`config.mk`:
```
export PLATFORM = ihp-sg13g2
export DESIGN_NAME = pht_update_queue_flat
export DESIGN_NICKNAME = d
export VERILOG_FILES = /design/src/rtl/pht_update_queue_if.sv /design/src/rtl/pht_update_queue.sv /design/src/flat_wrapper.sv
export SDC_FILE = /design/constraint.sdc
export NUM_CORES = 1
export LEC_CHECK = 0
export ABC_AREA = 0
export BUFFER_PORTS_ARGS = -buffer_cell sg13g2_buf_2
export CELL_PAD_IN_SITES_DETAIL_PLACEMENT = 1
export CELL_PAD_IN_SITES_GLOBAL_PLACEMENT = 1
export CORE_MARGIN = 30
export CORE_UTILIZATION = 40
export CTS_BUF_LIST = sg13g2_buf_2 sg13g2_buf_4 sg13g2_buf_8
export DETAILED_ROUTE_END_ITERATION = 8
export PLACE_DENSITY = 0.64
export SYNTH_ARGS = -nofsm -noshare
export SYNTH_HDL_FRONTEND = slang
export SYNTH_SLANG_ARGS = --single-unit
```
`constraint.sdc`:
```
create_clock -name clk -period 3.94 [get_ports clk]
set_input_delay 0.788 -clock clk [delete_from_list [all_inputs] [get_ports clk]]
set_output_delay 0.788 -clock clk [all_outputs]
set_load 0.1 [all_outputs]
```
`src/rtl/pht_update_queue_if.sv`:
```
// rtl/pht_update_queue_if.sv - branch-update, PHT read-snoop and PHT write-port bundle
interface pht_update_queue_if #(
    parameter int QUEUE_SIZE  = 32,
    parameter int INDEX_WIDTH = 10
);
    localparam int CW = $clog2(QUEUE_SIZE) + 1;

    logic                   updValid;
    logic [INDEX_WIDTH-1:0] updIndex;
    logic [1:0]             updPrevValue;
    logic                   updTaken;
    logic                   rdValid;
    logic [INDEX_WIDTH-1:0] rdIndex;
    logic                   wrEnable;
    logic [INDEX_WIDTH-1:0] wrIndex;
    logic [1:0]             wrValue;
    logic                   full;
    logic                   empty;
    logic                   dropped;
    logic [CW-1:0]          count;

    modport master (
        output updValid, updIndex, updPrevValue, updTaken, rdValid, rdIndex,
        input  wrEnable, wrIndex, wrValue, full, empty, dropped, count
    );

    modport slave (
        input  updValid, updIndex, updPrevValue, updTaken, rdValid, rdIndex,
        output wrEnable, wrIndex, wrValue, full, empty, dropped, count
    );
endinterface

```
`src/rtl/pht_update_queue.sv`:
```
// rtl/pht_update_queue.sv - in-order PHT update FIFO that yields to bank-conflicting reads (optional RSD_PHT_UPDATE_BYPASS_EN)
module pht_update_queue #(
    parameter int QUEUE_SIZE     = 32,
    parameter int INDEX_WIDTH    = 10,
    parameter int BANK_BIT_WIDTH = 1
) (
    input logic              clk,
    input logic              rst_n,
    pht_update_queue_if.slave bus
);
    localparam int PW = $clog2(QUEUE_SIZE);
    localparam int CW = PW + 1;
    localparam int EW = INDEX_WIDTH + 2;

    logic [EW-1:0]          mem_q [QUEUE_SIZE];
    logic [PW-1:0]          head_q, head_d;
    logic [PW-1:0]          tail_q, tail_d;
    logic [CW-1:0]          count_q, count_d;

    logic                   full;
    logic                   empty;
    logic [1:0]             new_value;
    logic [EW-1:0]          entry_d;
    logic [EW-1:0]          head_entry;
    logic                   conflict;
    logic                   deq;
    logic                   enq;
    logic                   bypass;

    assign full       = (count_q == CW'(QUEUE_SIZE));
    assign empty      = (count_q == '0);
    assign head_entry = mem_q[head_q];

    // New counter value, head/bank conflict, dequeue/enqueue decisions and next pointers
    always_comb begin
        new_value = 2'd0;
        entry_d   = '0;
        conflict  = 1'b0;
        deq       = 1'b0;
        enq       = 1'b0;
        bypass    = 1'b0;
        head_d    = head_q;
        tail_d    = tail_q;
        count_d   = count_q;

        if (bus.updTaken)
            new_value = (bus.updPrevValue == 2'd3) ? 2'd3 : bus.updPrevValue + 2'd1;
        else
            new_value = (bus.updPrevValue == 2'd0) ? 2'd0 : bus.updPrevValue - 2'd1;
        entry_d = {bus.updIndex, new_value};

        conflict = bus.rdValid &&
                   (bus.rdIndex[BANK_BIT_WIDTH-1:0] == head_entry[BANK_BIT_WIDTH+1:2]);
        deq      = !empty && !conflict;
`ifdef RSD_PHT_UPDATE_BYPASS_EN
        // An empty queue lets a non-conflicting update go straight to the write port
        bypass   = empty && bus.updValid &&
                   !(bus.rdValid &&
                     (bus.rdIndex[BANK_BIT_WIDTH-1:0] == bus.updIndex[BANK_BIT_WIDTH-1:0]));
`else
        bypass   = 1'b0;
`endif
        enq      = bus.updValid && (!full || deq) && !bypass;

        if (deq) head_d = head_q + PW'(1);
        if (enq) tail_d = tail_q + PW'(1);
        count_d = count_q + CW'(enq) - CW'(deq);
    end

    // Write port and drop pulse; index/value read as zero while the strobe is low
    always_comb begin
        bus.wrEnable = 1'b0;
        bus.wrIndex  = '0;
        bus.wrValue  = 2'd0;
        bus.dropped  = bus.updValid && full && !deq;
        if (bypass) begin
            bus.wrEnable = 1'b1;
            bus.wrIndex  = bus.updIndex;
            bus.wrValue  = new_value;
        end else if (deq) begin
            bus.wrEnable = 1'b1;
            bus.wrIndex  = head_entry[EW-1:2];
            bus.wrValue  = head_entry[1:0];
        end
    end

    assign bus.full  = full;
    assign bus.empty = empty;
    assign bus.count = count_q;

    // Pointer and occupancy registers; reset discards everything in flight
    always_ff @(posedge clk or negedge rst_n) begin
        if (!rst_n) begin
            head_q  <= '0;
            tail_q  <= '0;
            count_q <= '0;
        end else begin
            head_q  <= head_d;
            tail_q  <= tail_d;
            count_q <= count_d;
        end
    end

    // Entry storage is not reset; stale contents are never visible because count gates reads
    always_ff @(posedge clk) begin
        if (enq) mem_q[tail_q] <= entry_d;
    end
endmodule

```
`src/flat_wrapper.sv`:
```
// flat-port wrapper written by rule: the top's interface ports become plain ports
module pht_update_queue_flat 
#(
    parameter int QUEUE_SIZE     = 32,
    parameter int INDEX_WIDTH    = 10,
    parameter int BANK_BIT_WIDTH = 1
)
  (clk, rst_n, bus_updValid, bus_updIndex, bus_updPrevValue, bus_updTaken, bus_rdValid, bus_rdIndex, bus_wrEnable, bus_wrIndex, bus_wrValue, bus_full, bus_empty, bus_dropped, bus_count);
  pht_update_queue_if #(.QUEUE_SIZE(QUEUE_SIZE), .INDEX_WIDTH(INDEX_WIDTH)) bus_i ();
  input logic clk;
  input logic rst_n;
  input wire logic [$bits(bus_i.updValid)-1:0] bus_updValid;
  input wire logic [$bits(bus_i.updIndex)-1:0] bus_updIndex;
  input wire logic [$bits(bus_i.updPrevValue)-1:0] bus_updPrevValue;
  input wire logic [$bits(bus_i.updTaken)-1:0] bus_updTaken;
  input wire logic [$bits(bus_i.rdValid)-1:0] bus_rdValid;
  input wire logic [$bits(bus_i.rdIndex)-1:0] bus_rdIndex;
  output wire logic [$bits(bus_i.wrEnable)-1:0] bus_wrEnable;
  output wire logic [$bits(bus_i.wrIndex)-1:0] bus_wrIndex;
  output wire logic [$bits(bus_i.wrValue)-1:0] bus_wrValue;
  output wire logic [$bits(bus_i.full)-1:0] bus_full;
  output wire logic [$bits(bus_i.empty)-1:0] bus_empty;
  output wire logic [$bits(bus_i.dropped)-1:0] bus_dropped;
  output wire logic [$bits(bus_i.count)-1:0] bus_count;
  assign bus_i.updValid = bus_updValid;
  assign bus_i.updIndex = bus_updIndex;
  assign bus_i.updPrevValue = bus_updPrevValue;
  assign bus_i.updTaken = bus_updTaken;
  assign bus_i.rdValid = bus_rdValid;
  assign bus_i.rdIndex = bus_rdIndex;
  assign bus_wrEnable = bus_i.wrEnable;
  assign bus_wrIndex = bus_i.wrIndex;
  assign bus_wrValue = bus_i.wrValue;
  assign bus_full = bus_i.full;
  assign bus_empty = bus_i.empty;
  assign bus_dropped = bus_i.dropped;
  assign bus_count = bus_i.count;
  pht_update_queue #(.QUEUE_SIZE(QUEUE_SIZE), .INDEX_WIDTH(INDEX_WIDTH), .BANK_BIT_WIDTH(BANK_BIT_WIDTH)) u_core (.clk(clk), .rst_n(rst_n), .bus(bus_i));
endmodule
```
Yosys cells after proc, flatten, opt, wreduce, memory -nomap -nowiden
Memories as Yosys holds them, arrays and structs flattened.
Index checks and enable logic that the tools add are counted.
- equal/unequal tests: 3
- reductions and logical operators: 12
- add/subtract/negate cells: 6
- mux-type cells: 8
- operators with widths (kind ; count):
    5-bit by 1-bit adder with 5-bit output (second input constant) ; 2
    10-bit 2-to-1 mux ; 1
    2-bit 2-to-1 mux ; 4
    6-bit by 1-bit adder with 6-bit output ; 1
    6-bit equality test (second input constant) ; 1
    6-bit zero test ; 1
    6-bit by 1-bit subtractor with 6-bit output ; 1
    1-bit logical AND ; 5
    1-bit zero test ; 4
    1-bit 2-to-1 mux ; 3
    2-bit by 1-bit adder with 2-bit output (second input constant) ; 1
    2-bit equality test (second input constant) ; 1
    2-bit zero test ; 1
    2-bit by 1-bit subtractor with 2-bit output (second input constant) ; 1
    1-bit equality test ; 1
    1-bit logical OR ; 1
- input port bits: 27
- memories kept: 1
- RAM bits: 384
- output and inout port bits: 22
- logic and storage cells: 33
- bits in registers: 16
- memories (memory ; words ; width ; rd ports ; clocked after Yosys merged registers in ; write ports ; line ; RTL):
    u_core.mem_q ; 32 ; 12 ; 1 ; 0 ; 1 ; pht_update_queue.sv:15 ; logic [EW-1:0] mem_q [QUEUE_SIZE];

Depth between registers and ports, before layout
Gate-level depths: netlist (run 1).
An unclocked memory read counts as a cell.
- depth in word-level cells: 9
- gate-level depth with buffers: 15

Worst setup path before layout (run 1)
Ideal clock, no wire load.
- path kind: register to output
- from: register u_core.count_q[1] (netlist: u_core.bus.count[1])
- to: output bus_wrIndex[0]
- stages on the path, launching flop included: 9
- path buffers: 4
- data arrival time: 2.508 ns
- data required time: 3.152 ns
- setup slack: 0.644 ns
- cells stage by stage: dfrbpq_1 buf_1 nor4_1 and2_1 buf_1 or3_1 buf_2 buf_2 nor3_1
- word-level cells in the longest chain between the ends: 4
- ends and longest elaborated chain (element ; line ; RTL):
    start, declared ; pht_update_queue.sv:18 ; logic [CW-1:0] count_q, count_d;
    start signal, assigned ; pht_update_queue.sv:100 ; count_q <= count_d;
    6-bit zero test ; pht_update_queue.sv:31 ; assign empty = (count_q == '0);
    net bus_empty ; flat_wrapper.sv:22 ; output wire logic [$bits(bus_i.empty)-1:0] bus_empty;
    1-bit zero test ; pht_update_queue.sv:54 ; deq = !empty && !conflict;
    1-bit logical AND ; pht_update_queue.sv:54 ;
    10-bit 2-to-1 mux ; pht_update_queue.sv:80 ; end else if (deq) begin
    end, declared ; flat_wrapper.sv:19 ; output wire logic [$bits(bus_i.wrIndex)-1:0] bus_wrIndex;
The timed path passes the listed nets, and every way through them passes these cells.

Final worst setup path (run 1)
- from: register u_core.head_q[0]
- to: output bus_wrIndex[4]
- word-level cells in the longest chain between the ends: 6
- ends and longest elaborated chain (element ; line ; RTL):
    start, declared ; pht_update_queue.sv:16 ; logic [PW-1:0] head_q, head_d;
    start signal, assigned ; pht_update_queue.sv:94 ; head_q <= '0;
    start signal, assigned ; pht_update_queue.sv:98 ; head_q <= head_d;
    memory read 32 x 12 bit (*) ; n/a ;
    1-bit equality test ; pht_update_queue.sv:53 ; (bus.rdIndex[BANK_BIT_WIDTH-1:0] == head_entry[BANK_BIT_WIDTH+1:2]);
    1-bit logical AND ; pht_update_queue.sv:52 ; conflict = bus.rdValid &&
    1-bit zero test ; pht_update_queue.sv:54 ;
    1-bit logical AND ; pht_update_queue.sv:54 ;
    10-bit 2-to-1 mux (*) ; pht_update_queue.sv:80 ;
Every way passes the cells marked *; elsewhere a longest branch is shown, timed or not.

==> summary.md, run 1 <==
| Metric | Value |
|---|---|
| Clock buffer depth | `3` |
| Slew Viols, Final | `0` |
| Global Route Usage Sum | `5.88%` |
| DR pass1 iterations | `4` |
| Clk Latency, worst-skew pair | `320 ps` |
| Antenna Nets Post-Route | `0` |
| Port Buf Inserts | `39` |
| Critical Path End | `bus_wrIndex[4]` |
| Worst hold-check path type | `flip-flop to flip-flop` |
| DR WL Metal3 | `26.7 mm` |
| Io pins | `49` |
| Leak | `3030 nW` |
| Worst Hold Launch | `u_core.mem_q[29][6]` |
| Area grow syn2layout | `11.8%` |
| Reg-to-reg endpoint | `u_core.mem_q[22][6]` |
| Detailed Route WL | `56.9 mm` |
| Setup crit start kind | `flip-flop` |
| Main combinational cell family by area after synthesis | `multiplexers` |
| Root Buffer | `buf_8` |
| Internal power | `12.1 mW` |
| Worst Path Arrival | `2620 ps` |
| Max incr delay on CP | `350 ps` |
| Period utilization | `86.5%` |
| Power Density | `417 nW/um^2` |
| Max-fanout violation count | `0` |
| CTS Hold Bufs | `0` |
| Xor/xnor share of the synthesized area | `0.630%` |
| Status | `finished clean` |
| Leading area contributor after synthesis | `dfrbpq_1` |
| Switching share of power | `25.0%` |
| GP Congestion | `0.484` |
| Top cell by count, worst path | `buf_1` |
| CTS tree | `done` |
| Worst path top cell family by delay | `buffers and inverters` |
| Post-synthesis mux area share | `33.3%` |
| Reg2reg start | `u_core.head_q[0]` |
| Fmax | `0.293 GHz` |
| Placed Instances | `1650` |
| Seq pwr share | `54.5%` |
| Clock transition at path regs | `30 ps` |
| YS warnings | `1` |
| First-pass GRT wire length | `87.0 mm` |
| Layout Cells excl Fill | `1715` |
| Final hold vios | `0` |
| Synth Area per Inst | `28.2 sq um` |
| CP max FO | `8` |
| Nets | `1738` |
| Setup bufs post-CTS | `0` |
| DRC violations left | `0` |
| Grt ovf | `0` |
| Levels on crit path | `10` |
| Max Cap Violations | `0` |
| Worst-Margin Slew | `517 ps` |
| R2r setup slk | `900 ps` |
| Placeable Area | `85400 sq um` |
| Compound-Gate Fraction of Synth Area | `0.824%` |
| Vias per cell | `5.83` |
| Layout cell share with drive strength beyond 1 | `8.22%` |
| Minimum clock period | `3410 ps` |
| Post-synthesis simple-gate area fraction | `3.65%` |
| Initial Utilization | `40.5%` |
| Buffers plus inverters on the worst setup path | `4` |
| Total power | `16.1 mW` |
| Number of core rows | `77` |
| Setup crit end kind | `output pin` |
| Library cells used by synthesis | `35` |
| DR WL/cell | `33.2 um` |
| TritonCTS Buffers | `59` |
| Die width | `354 um` |
| Ant diodes | `0` |
| Yosys top cell area share | `56.7%` |
| Metal4 wire len | `200 um` |
| CP cell instances | `buf_1 > mux4_1 > a221oi_1 > nand2_2 > and3_1 > or3_1 > buf_1 > buf_1 > a21oi_1 > buf_2` |
| Synthesized flop and latch total | `400` |
| Crit path from | `u_core.head_q[0]` |
| Largest net degree at the start of global routing | `9` |
| # resized after CTS | `0` |
| Die area | `125000 sq um` |
| Maximum vdd drop | `5460 uV` |
| Sink Count | `400` |
| Register area share after synthesis | `56.7%` |
| Max transition margin | `79.4%` |
| Clock power frac | `13.8%` |
| H-tree depth | `3` |
| Vias | `10002` |
| DPL Wire Length | `45.0 mm` |
| Clk_skew | `9.45 ps` |
| Cells taking the most area after synthesis | `dfrbpq_1 (57%), mux2_1 (20%), mux4_1 (13%)` |
| Initial antenna violation count | `0` |
| Chip Height | `354 um` |
| Combinational share of power | `31.7%` |
| WHS | `316 ps` |
| Worst Reg-to-Reg Cells | `11` |
| Post-Syn Area | `34600 sq um` |
| Final setup vio count | `0` |
| Required @ worst endpoint | `3150 ps` |
| Syn Inst Count | `1227` |
| Metal2 wire length | `30.0 mm` |
| RSZ-0062 raised after global routing | `no` |
| Tapcell count | `0` |
| Setup Crit Path Kind | `flip-flop to output pin` |
| Vias in the first global route | `11758` |
| Critical path's slowest cell | `mux4_1` |
| Setup tns final | `0 ps` |
| Psw | `4.02 mW` |
| DRT iter0 DRCs | `286` |
## kinds of logic after synthesis
group                  Yosys count
AO/OA/AOI/OAI                   30
flip-flops                     400
multiplexers                   506
buffers and inverters          153
AND/OR/NAND/NOR                122
other                            1
XOR/XNOR                        15
## cells in the final DEF (no fill, tap or decap), types with 3 or more instances in the layout
master and instances:
nor3_1 5, and3_1 3, mux4_1 116, nor2_1 8, nand2b_1 6, nand3_1 11, nand2_1 35, buf_2 46
mux2_1 390, buf_8 65, nor4_1 3, xnor2_1 13, nor3_2 25, dfrbpq_1 400, and2_1 7, nand4_1 3
tiehi 384, o21ai_1 6, buf_1 138, a22oi_1 4, a21oi_1 19, nor2b_1 6, inv_1 9
## per-layer routing
layer / up-vias / global-route usage [%] / part of all wire (%)
Metal5: - / 0 / 0
Metal4: 0 / 0 / 0.35
Metal3: 29 / 10.3 / 47
Metal2: 4443 / 13.6 / 53
Metal1: 5530 / - / -
## layout make-up
| type | instances | area (sq um) |
|---|---|---|
| Multi-Input combinational cell | 673 | 13300 |
| Fill cell | 5169 | 46700 |
| Timing Repair Buffer | 184 | 1420 |
| Tie cell | 384 | 2790 |
| Inverter | 9 | 49.0 |
| Sequential cell | 400 | 19600 |
| Clock buffer | 65 | 1530 |
## registers in the layout, indices dropped and copies added, names as in the netlist
name and count:
u_core.bus.count 6, u_core.head_q 5, u_core.mem_q 384, u_core.tail_q 5
## worst register-to-register path, delay by kind of cell (launching register included)
family                 cells  stage delay (ps)
buffers and inverters      4             1070
flip-flops                 1              230
multiplexers               2              560
AND/OR/NAND/NOR            4              820
AO/OA/AOI/OAI              1              230
## how the worst min path moves through the flow
stage	end	slack, ps	cells past startpoint
6_report	u_core.mem_q[29][6]	320	1
5_1_grt	u_core.mem_q[25][0]	320	1
4_1_cts	u_core.mem_q[4][8]	320	1
3_5_place_dp	u_core.mem_q[28][4]	310	1
3_3_place_gp	u_core.mem_q[16][8]	310	1
2_1_floorplan	u_core.mem_q[13][10]	300	1
## power groups by stage
stage	Sequential, mW	Clock (mW)	Combinational (mW)
2_1_floorplan	8.63	0	4.23
3_3_place_gp	8.80	0	5.15
3_5_place_dp	8.87	0	5.21
4_1_cts	8.81	2.27	5.24
5_1_grt	8.93	2.41	5.54
6_report	8.78	2.22	5.10
## metrics by stage
step	setup slack, ps	cell area (sq um)	util (%)
after global placement	880	37100	43.5
after CTS	444	38600	45.3
after global routing	269	38600	45.3
after floorplan	644	37300	-
final	530	38600	45.3
after detailed placement	838	37100	43.5
## cell usage after synthesis (all sizes together)
library cell,n
mux4,116
and4,1
a22oi,4
or3,3
nor2b,6
nor2,9
inv,9
and3,4
nor3,30
nand4,3
and2,7
nand3,11
o21ai,6
xnor2,13
nor4,3
buf,144
a21oi,19
nand2b,6
nand2,37
tiehi,1
mux2,390
a221oi,1
nand3b,1
dfrbpq,400
xor2,2
or2,1
Power figures use the tool's default switching activity.
==> run 2, diff against run 1 <==
Settings changed: CELL_PAD_IN_SITES_DETAIL_PLACEMENT 1 to 2, CELL_PAD_IN_SITES_GLOBAL_PLACEMENT 1 to 2, PLACE_DENSITY 0.64 to 0.71.
==> summary.md, run 2 (synthesized netlist as in run 1, its figures left out) <==
| Metric | Value |
|---|---|
| CTS tree | `done` |
| Clock power frac | `13.8% (about the same)` |
| Worst Path Arrival | `2590 ps (-30 ps)` |
| CTS Hold Bufs | `0 (unchanged)` |
| Biggest register | `u_core.mem_q` |
| H-tree depth | `3 (unchanged)` |
| Max Cap Violations | `0 (unchanged)` |
| Port Buf Inserts | `39 (unchanged)` |
| Worst hold path cell count | `1 (unchanged)` |
| Largest net degree at the start of global routing | `9 (unchanged)` |
| Max transition margin | `82.6% (+3.2 points)` |
| Psw | `4.09 mW (+1.6%)` |
| Leading cell type in the layout, fill and taps excluded | `dfrbpq_1` |
| Post-layout instance area | `38700 sq um (+0.11%)` |
| DR pass1 iterations | `4 (unchanged)` |
| Status | `finished clean` |
| Maximum vdd drop | `11300 uV (+110%)` |
| Clock transition at path regs | `30 ps (about the same)` |
| Antenna Nets Post-Route | `0 (unchanged)` |
| Reg-to-reg endpoint | `u_core.mem_q[14][6]` |
| Clock buffer depth | `3 (unchanged)` |
| Layout cell share with drive strength beyond 1 | `8.21% (-0.014 points)` |
| Final setup vio count | `0 (unchanged)` |
| Max-fanout violation count | `0 (unchanged)` |
| Placed Instances | `1650 (unchanged)` |
| Worst Hold Launch | `u_core.head_q[4]` |
| Die area | `125000 sq um (unchanged)` |
| Power Density | `418 nW/um^2 (+0.37%)` |
| Clk_skew | `8.88 ps (-0.568 ps)` |
| Slew Viols, Final | `0 (unchanged)` |
| Area grow syn2layout | `11.9%` |
| R2r setup slk | `810 ps (-90 ps)` |
| Hold EP | `u_core.head_q[4]` |
| Setup Crit Path Kind | `flip-flop to output pin` |
| Internal power | `12.1 mW (+0.11%)` |
| Setup tns final | `0 ps (unchanged)` |
| Tapcell count | `0 (unchanged)` |
| DRT iter0 DRCs | `293 (+2.4%)` |
| Required @ worst endpoint | `3150 ps (about the same)` |
| RSZ-0062 raised after global routing | `no` |
| Post-placement cell area | `37100 sq um (about the same)` |
| Fmax | `0.296 GHz (+0.89%)` |
| TritonCTS Buffers | `60 (+1.7%)` |
| Layout Cells excl Fill | `1718 (+0.17%)` |
| Initial Utilization | `40.5% (unchanged)` |
| Detailed Route WL | `59.5 mm (+4.6%)` |
| Combinational share of power | `31.7% (about the same)` |
| Sink Count | `400 (unchanged)` |
| Io pins | `49 (unchanged)` |
| Global Route Usage Sum | `6.20% (+0.32 points)` |
| Setup bufs post-CTS | `0 (unchanged)` |
| Number of fill cells | `4992 (-3.4%)` |
| DPL Wire Length | `47.3 mm (+5.0%)` |
| Worst-Margin Slew | `437 ps (-79.8 ps)` |
| Vias per cell | `5.98 (+2.6%)` |
| Worst hold-check path type | `flip-flop to flip-flop` |
| Switching share of power | `25.3% (+0.27 points)` |
| Reg2reg start | `u_core.head_q[0]` |
| Root Buffer | `buf_8` |
| Setup crit start kind | `flip-flop` |
| Vias | `10280 (+2.8%)` |
| Number of core rows | `77 (unchanged)` |
| Chip Height | `354 um (unchanged)` |
| Minimum clock period | `3380 ps (-30.1 ps)` |
| Grt ovf | `0 (unchanged)` |
| DR WL/cell | `34.7 um (+4.4%)` |
| GP Congestion | `0.484 (-0.14%)` |
| First-pass GRT wire length | `92.1 mm (+6.0%)` |
| DRC violations left | `0 (unchanged)` |
| # resized after CTS | `0 (unchanged)` |
| Period utilization | `85.8% (-0.76 points)` |
| Placeable Area | `85400 sq um (unchanged)` |
| Crit path from | `u_core.head_q[0]` |
| Vias in the first global route | `12237 (+4.1%)` |
| Max FFs per register | `384 (unchanged)` |
| Register area | `19600 sq um (unchanged)` |
| Setup crit end kind | `output pin` |
| Most frequent cells in the layout | `dfrbpq_1 (400), mux2_1 (390), tiehi (384)` |
| Final hold vios | `0 (unchanged)` |
| Nets | `1739 (+0.058%)` |
| Worst Reg-to-Reg Cells | `13 (+2)` |
| CP max FO | `8 (unchanged)` |
| Die width | `354 um (unchanged)` |
| Seq pwr share | `54.4% (about the same)` |
| Multi-input combinational cell area | `13300 sq um (unchanged)` |
| Initial antenna violation count | `0 (unchanged)` |
| Ant diodes | `0 (unchanged)` |
| Clk Latency, worst-skew pair | `320 ps (about the same)` |
| Leak | `3120 nW (+2.9%)` |
## run 2: changes by cell type in the layout (fill, tap and decap cells not counted)
| cell | before | now |
|---|---|---|
| inv_1 | 9 | 11 |
| buf_2 | 46 | 44 |
| buf_1 | 138 | 139 |
| buf_8 | 65 | 66 |
| inv_8 | 0 | 1 |
## run 2: power by group through the flow
| stage | logic, mW | clock network, mW | registers (mW) |
|---|---|---|---|
| finish | 5.13 | 2.24 | 8.80 |
| global route | 5.60 | 2.44 | 8.96 |
| CTS | 5.29 | 2.30 | 8.83 |
| detailed placement | 5.25 | 0 | 8.89 |
| global placement | 5.16 | 0 | 8.82 |
| floorplan | 4.23 | 0 | 8.63 |
## run 2: critical path: stages, from the launching register on
cell and delay (ps):
dfrbpq_1 390, buf_2 220, mux4_1 270, nor2b_1 60
or3_2 130, nand3_1 140, and3_1 130, or3_1 190
buf_1 160, buf_1 180, a21oi_1 130, buf_2 250
## run 2: area by class of cell
class / count / share of cell area (%)
sequential: 400 / 50.7
multi-input combinational: 673 / 34.3
tie: 384 / 7.20
clock buffer: 65 / 3.96
timing repair buffer: 184 / 3.70
inverter: 9 / 0.127
clock inverter: 3 / 0.0750
## run 2: routing by layer
layer   GRT usage, %  vias to the layer above  wire length [um]
Metal1             -                     5539                 -
Metal2          14.7                     4707             32300
Metal3          10.5                       34             27000
Metal4        0.0133                        0               257
Metal5             0                        -                 0
## run 2: worst max-delay path by stage
stage / slack [ps] / end / cells past startpoint
floorplan: 640 / bus_wrIndex[0] / 8
global placement: 820 / u_core.mem_q[14][6] / 13
detailed placement: 800 / u_core.mem_q[12][9] / 13
CTS: 450 / bus_wrIndex[3] / 11
global route: 280 / bus_wrIndex[3] / 11
finish: 560 / bus_wrIndex[5] / 11
## run 2: metrics by stage
step           hold WS [ps]  power, mW  worst slack (ps)  util (%)
2_1_floorplan           299       12.9               644         -
3_3_place_gp            284       14.0               820      43.5
3_5_place_dp            296       14.1               803      43.5
4_1_cts                 308       16.4               452      45.3
5_1_grt                 325       17.0               276      45.3
6_report                310       16.2               560      45.3
==> run 3, diff against run 2 <==
Settings changed: PLACE_DENSITY 0.71 to 0.8.
==> summary.md, run 3 (synthesized netlist as in run 1, its figures left out) <==
| Metric | Value |
|---|---|
| H-tree depth | `3 (unchanged)` |
| Worst Reg-to-Reg Cells | `13 (unchanged)` |
| Vias in the first global route | `12153 (-0.69%)` |
| RSZ-0062 raised after global routing | `no` |
| Period utilization | `87.6% (+1.8 points)` |
| Setup Crit Path Kind | `flip-flop to output pin` |
| Nets | `1738 (-0.058%)` |
| Worst Path Arrival | `2660 ps (+70 ps)` |
| Max-fanout violation count | `0 (unchanged)` |
| CTS Hold Bufs | `0 (unchanged)` |
| Max FFs per register | `384 (unchanged)` |
| First-pass GRT wire length | `94.4 mm (+2.4%)` |
| Layout cell share with drive strength beyond 1 | `8.63% (+0.42 points)` |
| Chip Height | `354 um (unchanged)` |
| Sink Count | `400 (unchanged)` |
| Initial Utilization | `40.5% (unchanged)` |
| Number of fill cells | `4979 (-0.26%)` |
| Metal4 wire len | `317 um (+23%)` |
| Antenna Nets Post-Route | `0 (unchanged)` |
| Biggest register | `u_core.mem_q` |
| Switching share of power | `25.5% (+0.28 points)` |
| Required @ worst endpoint | `3150 ps (about the same)` |
| Clock transition at path regs | `40 ps (about the same)` |
| Area grow syn2layout | `11.9% (about the same)` |
| # resized after CTS | `0 (unchanged)` |
| Grt ovf | `0 (unchanged)` |
| DR WL Metal3 | `27.8 mm (+2.8%)` |
| DR pass1 iterations | `6 (+2)` |
| Worst hold path cell count | `1 (unchanged)` |
| Setup crit end kind | `output pin` |
| Detailed Route WL | `62.2 mm (+4.4%)` |
| Final setup vio count | `0 (unchanged)` |
| Leading cell type in the layout, fill and taps excluded | `dfrbpq_1` |
| DRC violations left | `0 (unchanged)` |
| Ant diodes | `0 (unchanged)` |
| Worst Hold Launch | `u_core.mem_q[9][7]` |
| Leak | `3120 nW (about the same)` |
| Layout Cells excl Fill | `1715 (-0.17%)` |
| Reg2reg start | `u_core.head_q[0]` |
| Fmax | `0.290 GHz (-2.1%)` |
| Most frequent cells in the layout | `dfrbpq_1 (400), mux2_1 (390), tiehi (384)` |
| DR WL/cell | `36.3 um (+4.6%)` |
| Hold EP | `u_core.mem_q[9][7]` |
| CP max FO | `8 (unchanged)` |
| DRT iter0 DRCs | `311 (+6.1%)` |
| Global Route Usage Sum | `6.40% (+0.19 points)` |
| Largest net degree at the start of global routing | `9 (unchanged)` |
| Max Cap Violations | `0 (unchanged)` |
| Status | `finished clean` |
| Setup tns final | `0 ps (unchanged)` |
| Worst-Margin Slew | `569 ps (+132 ps)` |
| CTS tree | `done` |
| Root Buffer | `buf_8` |
| Clock buffer depth | `3 (unchanged)` |
| TritonCTS Buffers | `59 (-1.7%)` |
| DPL Wire Length | `48.0 mm (+1.6%)` |
| Worst hold-check path type | `flip-flop to flip-flop` |
| Internal power | `12.1 mW (-0.11%)` |
| Die area | `125000 sq um (unchanged)` |
| Minimum clock period | `3450 ps (+70.7 ps)` |
| Placeable Area | `85400 sq um (unchanged)` |
| Seq pwr share | `54.4% (about the same)` |
| R2r setup slk | `540 ps (-270 ps)` |
| Final hold vios | `0 (unchanged)` |
| Clk_skew | `12.0 ps (+3.11 ps)` |
| Reg-to-reg endpoint | `u_core.mem_q[21][6]` |
| Die width | `354 um (unchanged)` |
| Slew Viols, Final | `0 (unchanged)` |
| Combinational share of power | `31.8% (about the same)` |
| Io pins | `49 (unchanged)` |
| Clk Latency, worst-skew pair | `330 ps (about the same)` |
| Max transition margin | `77.3% (-5.3 points)` |
| Setup bufs post-CTS | `0 (unchanged)` |
| Initial antenna violation count | `0 (unchanged)` |
| Vias per cell | `6.02 (+0.63%)` |
| Clock power frac | `13.8% (about the same)` |
| Metal2 wire length | `34.1 mm (+5.6%)` |
| Psw | `4.14 mW (+1.4%)` |
| Setup crit start kind | `flip-flop` |
| Vias | `10327 (+0.46%)` |
| GP Congestion | `0.485 (+0.35%)` |
| Maximum vdd drop | `5780 uV (-49%)` |
| Placed Instances | `1650 (unchanged)` |
| Tapcell count | `0 (unchanged)` |
| Number of core rows | `77 (unchanged)` |
| Port Buf Inserts | `39 (unchanged)` |
| Power Density | `419 nW/um^2 (+0.33%)` |
[run 3: changes by cell type in the layout (fill, tap and decap cells not counted)]
| cell | before | now |
|---|---|---|
| buf_1 | 139 | 131 |
| buf_2 | 44 | 52 |
| buf_4 | 0 | 1 |
| buf_8 | 66 | 65 |
| inv_1 | 11 | 9 |
| inv_8 | 1 | 0 |
[run 3: through the flow]
stage	utilization [%]	instance area [sq um]	setup WS, ps	hold slack (ps)	total power [mW]
floorplan	-	37300	644	299	12.9
global placement	43.5	37100	556	303	13.9
detailed placement	43.5	37100	466	309	14.1
CTS	45.3	38700	336	321	16.4
global route	45.3	38700	174	326	17.0
finish	45.3	38700	489	318	16.2
[run 3: per-layer routing]
metal,vias to the layer above,share of wire [%],global-route usage (%)
Metal5,-,0,0
Metal1,5531,-,-
Metal4,0,0.51,0.0334
Metal2,4755,55,15.5
Metal3,41,45,10.5
[run 3: worst max path at each step]
stage,from,to,cells after the start
after global routing,u_core.head_q[1],bus_wrIndex[3],9
after detailed placement,u_core.head_q[0],u_core.mem_q[21][6],13
final,u_core.head_q[0],bus_wrIndex[3],8
after global placement,u_core.head_q[0],u_core.mem_q[17][6],13
after CTS,u_core.head_q[1],bus_wrIndex[3],9
after floorplan,u_core.bus.count[1],bus_wrIndex[0],8
[run 3: power by group through the flow]
stage | combinational (mW) | sequential [mW] | clock (mW)
floorplan | 4.23 | 8.63 | 0
global placement | 5.13 | 8.80 | 0
detailed placement | 5.24 | 8.90 | 0
CTS | 5.28 | 8.85 | 2.27
global route | 5.58 | 8.97 | 2.41
finish | 5.16 | 8.82 | 2.24
[run 3: critical path, cell delays in order, from the launching register on]
cell and delay [ps]:
dfrbpq_1 350, buf_2 280, buf_1 400, buf_1 360, mux4_1 310, mux4_1 260, nand2_1 60, a21oi_1 80
buf_2 210
[run 3: layout make-up]
class / count / area (sq um) / share of cell area, %
Clock buffer: 65 / 1530 / 3.97
Multi-Input combinational cell: 673 / 13300 / 34.3
Sequential cell: 400 / 19600 / 50.7
Tie cell: 384 / 2790 / 7.21
Inverter: 9 / 49.0 / 0.127
Timing Repair Buffer: 184 / 1440 / 3.72
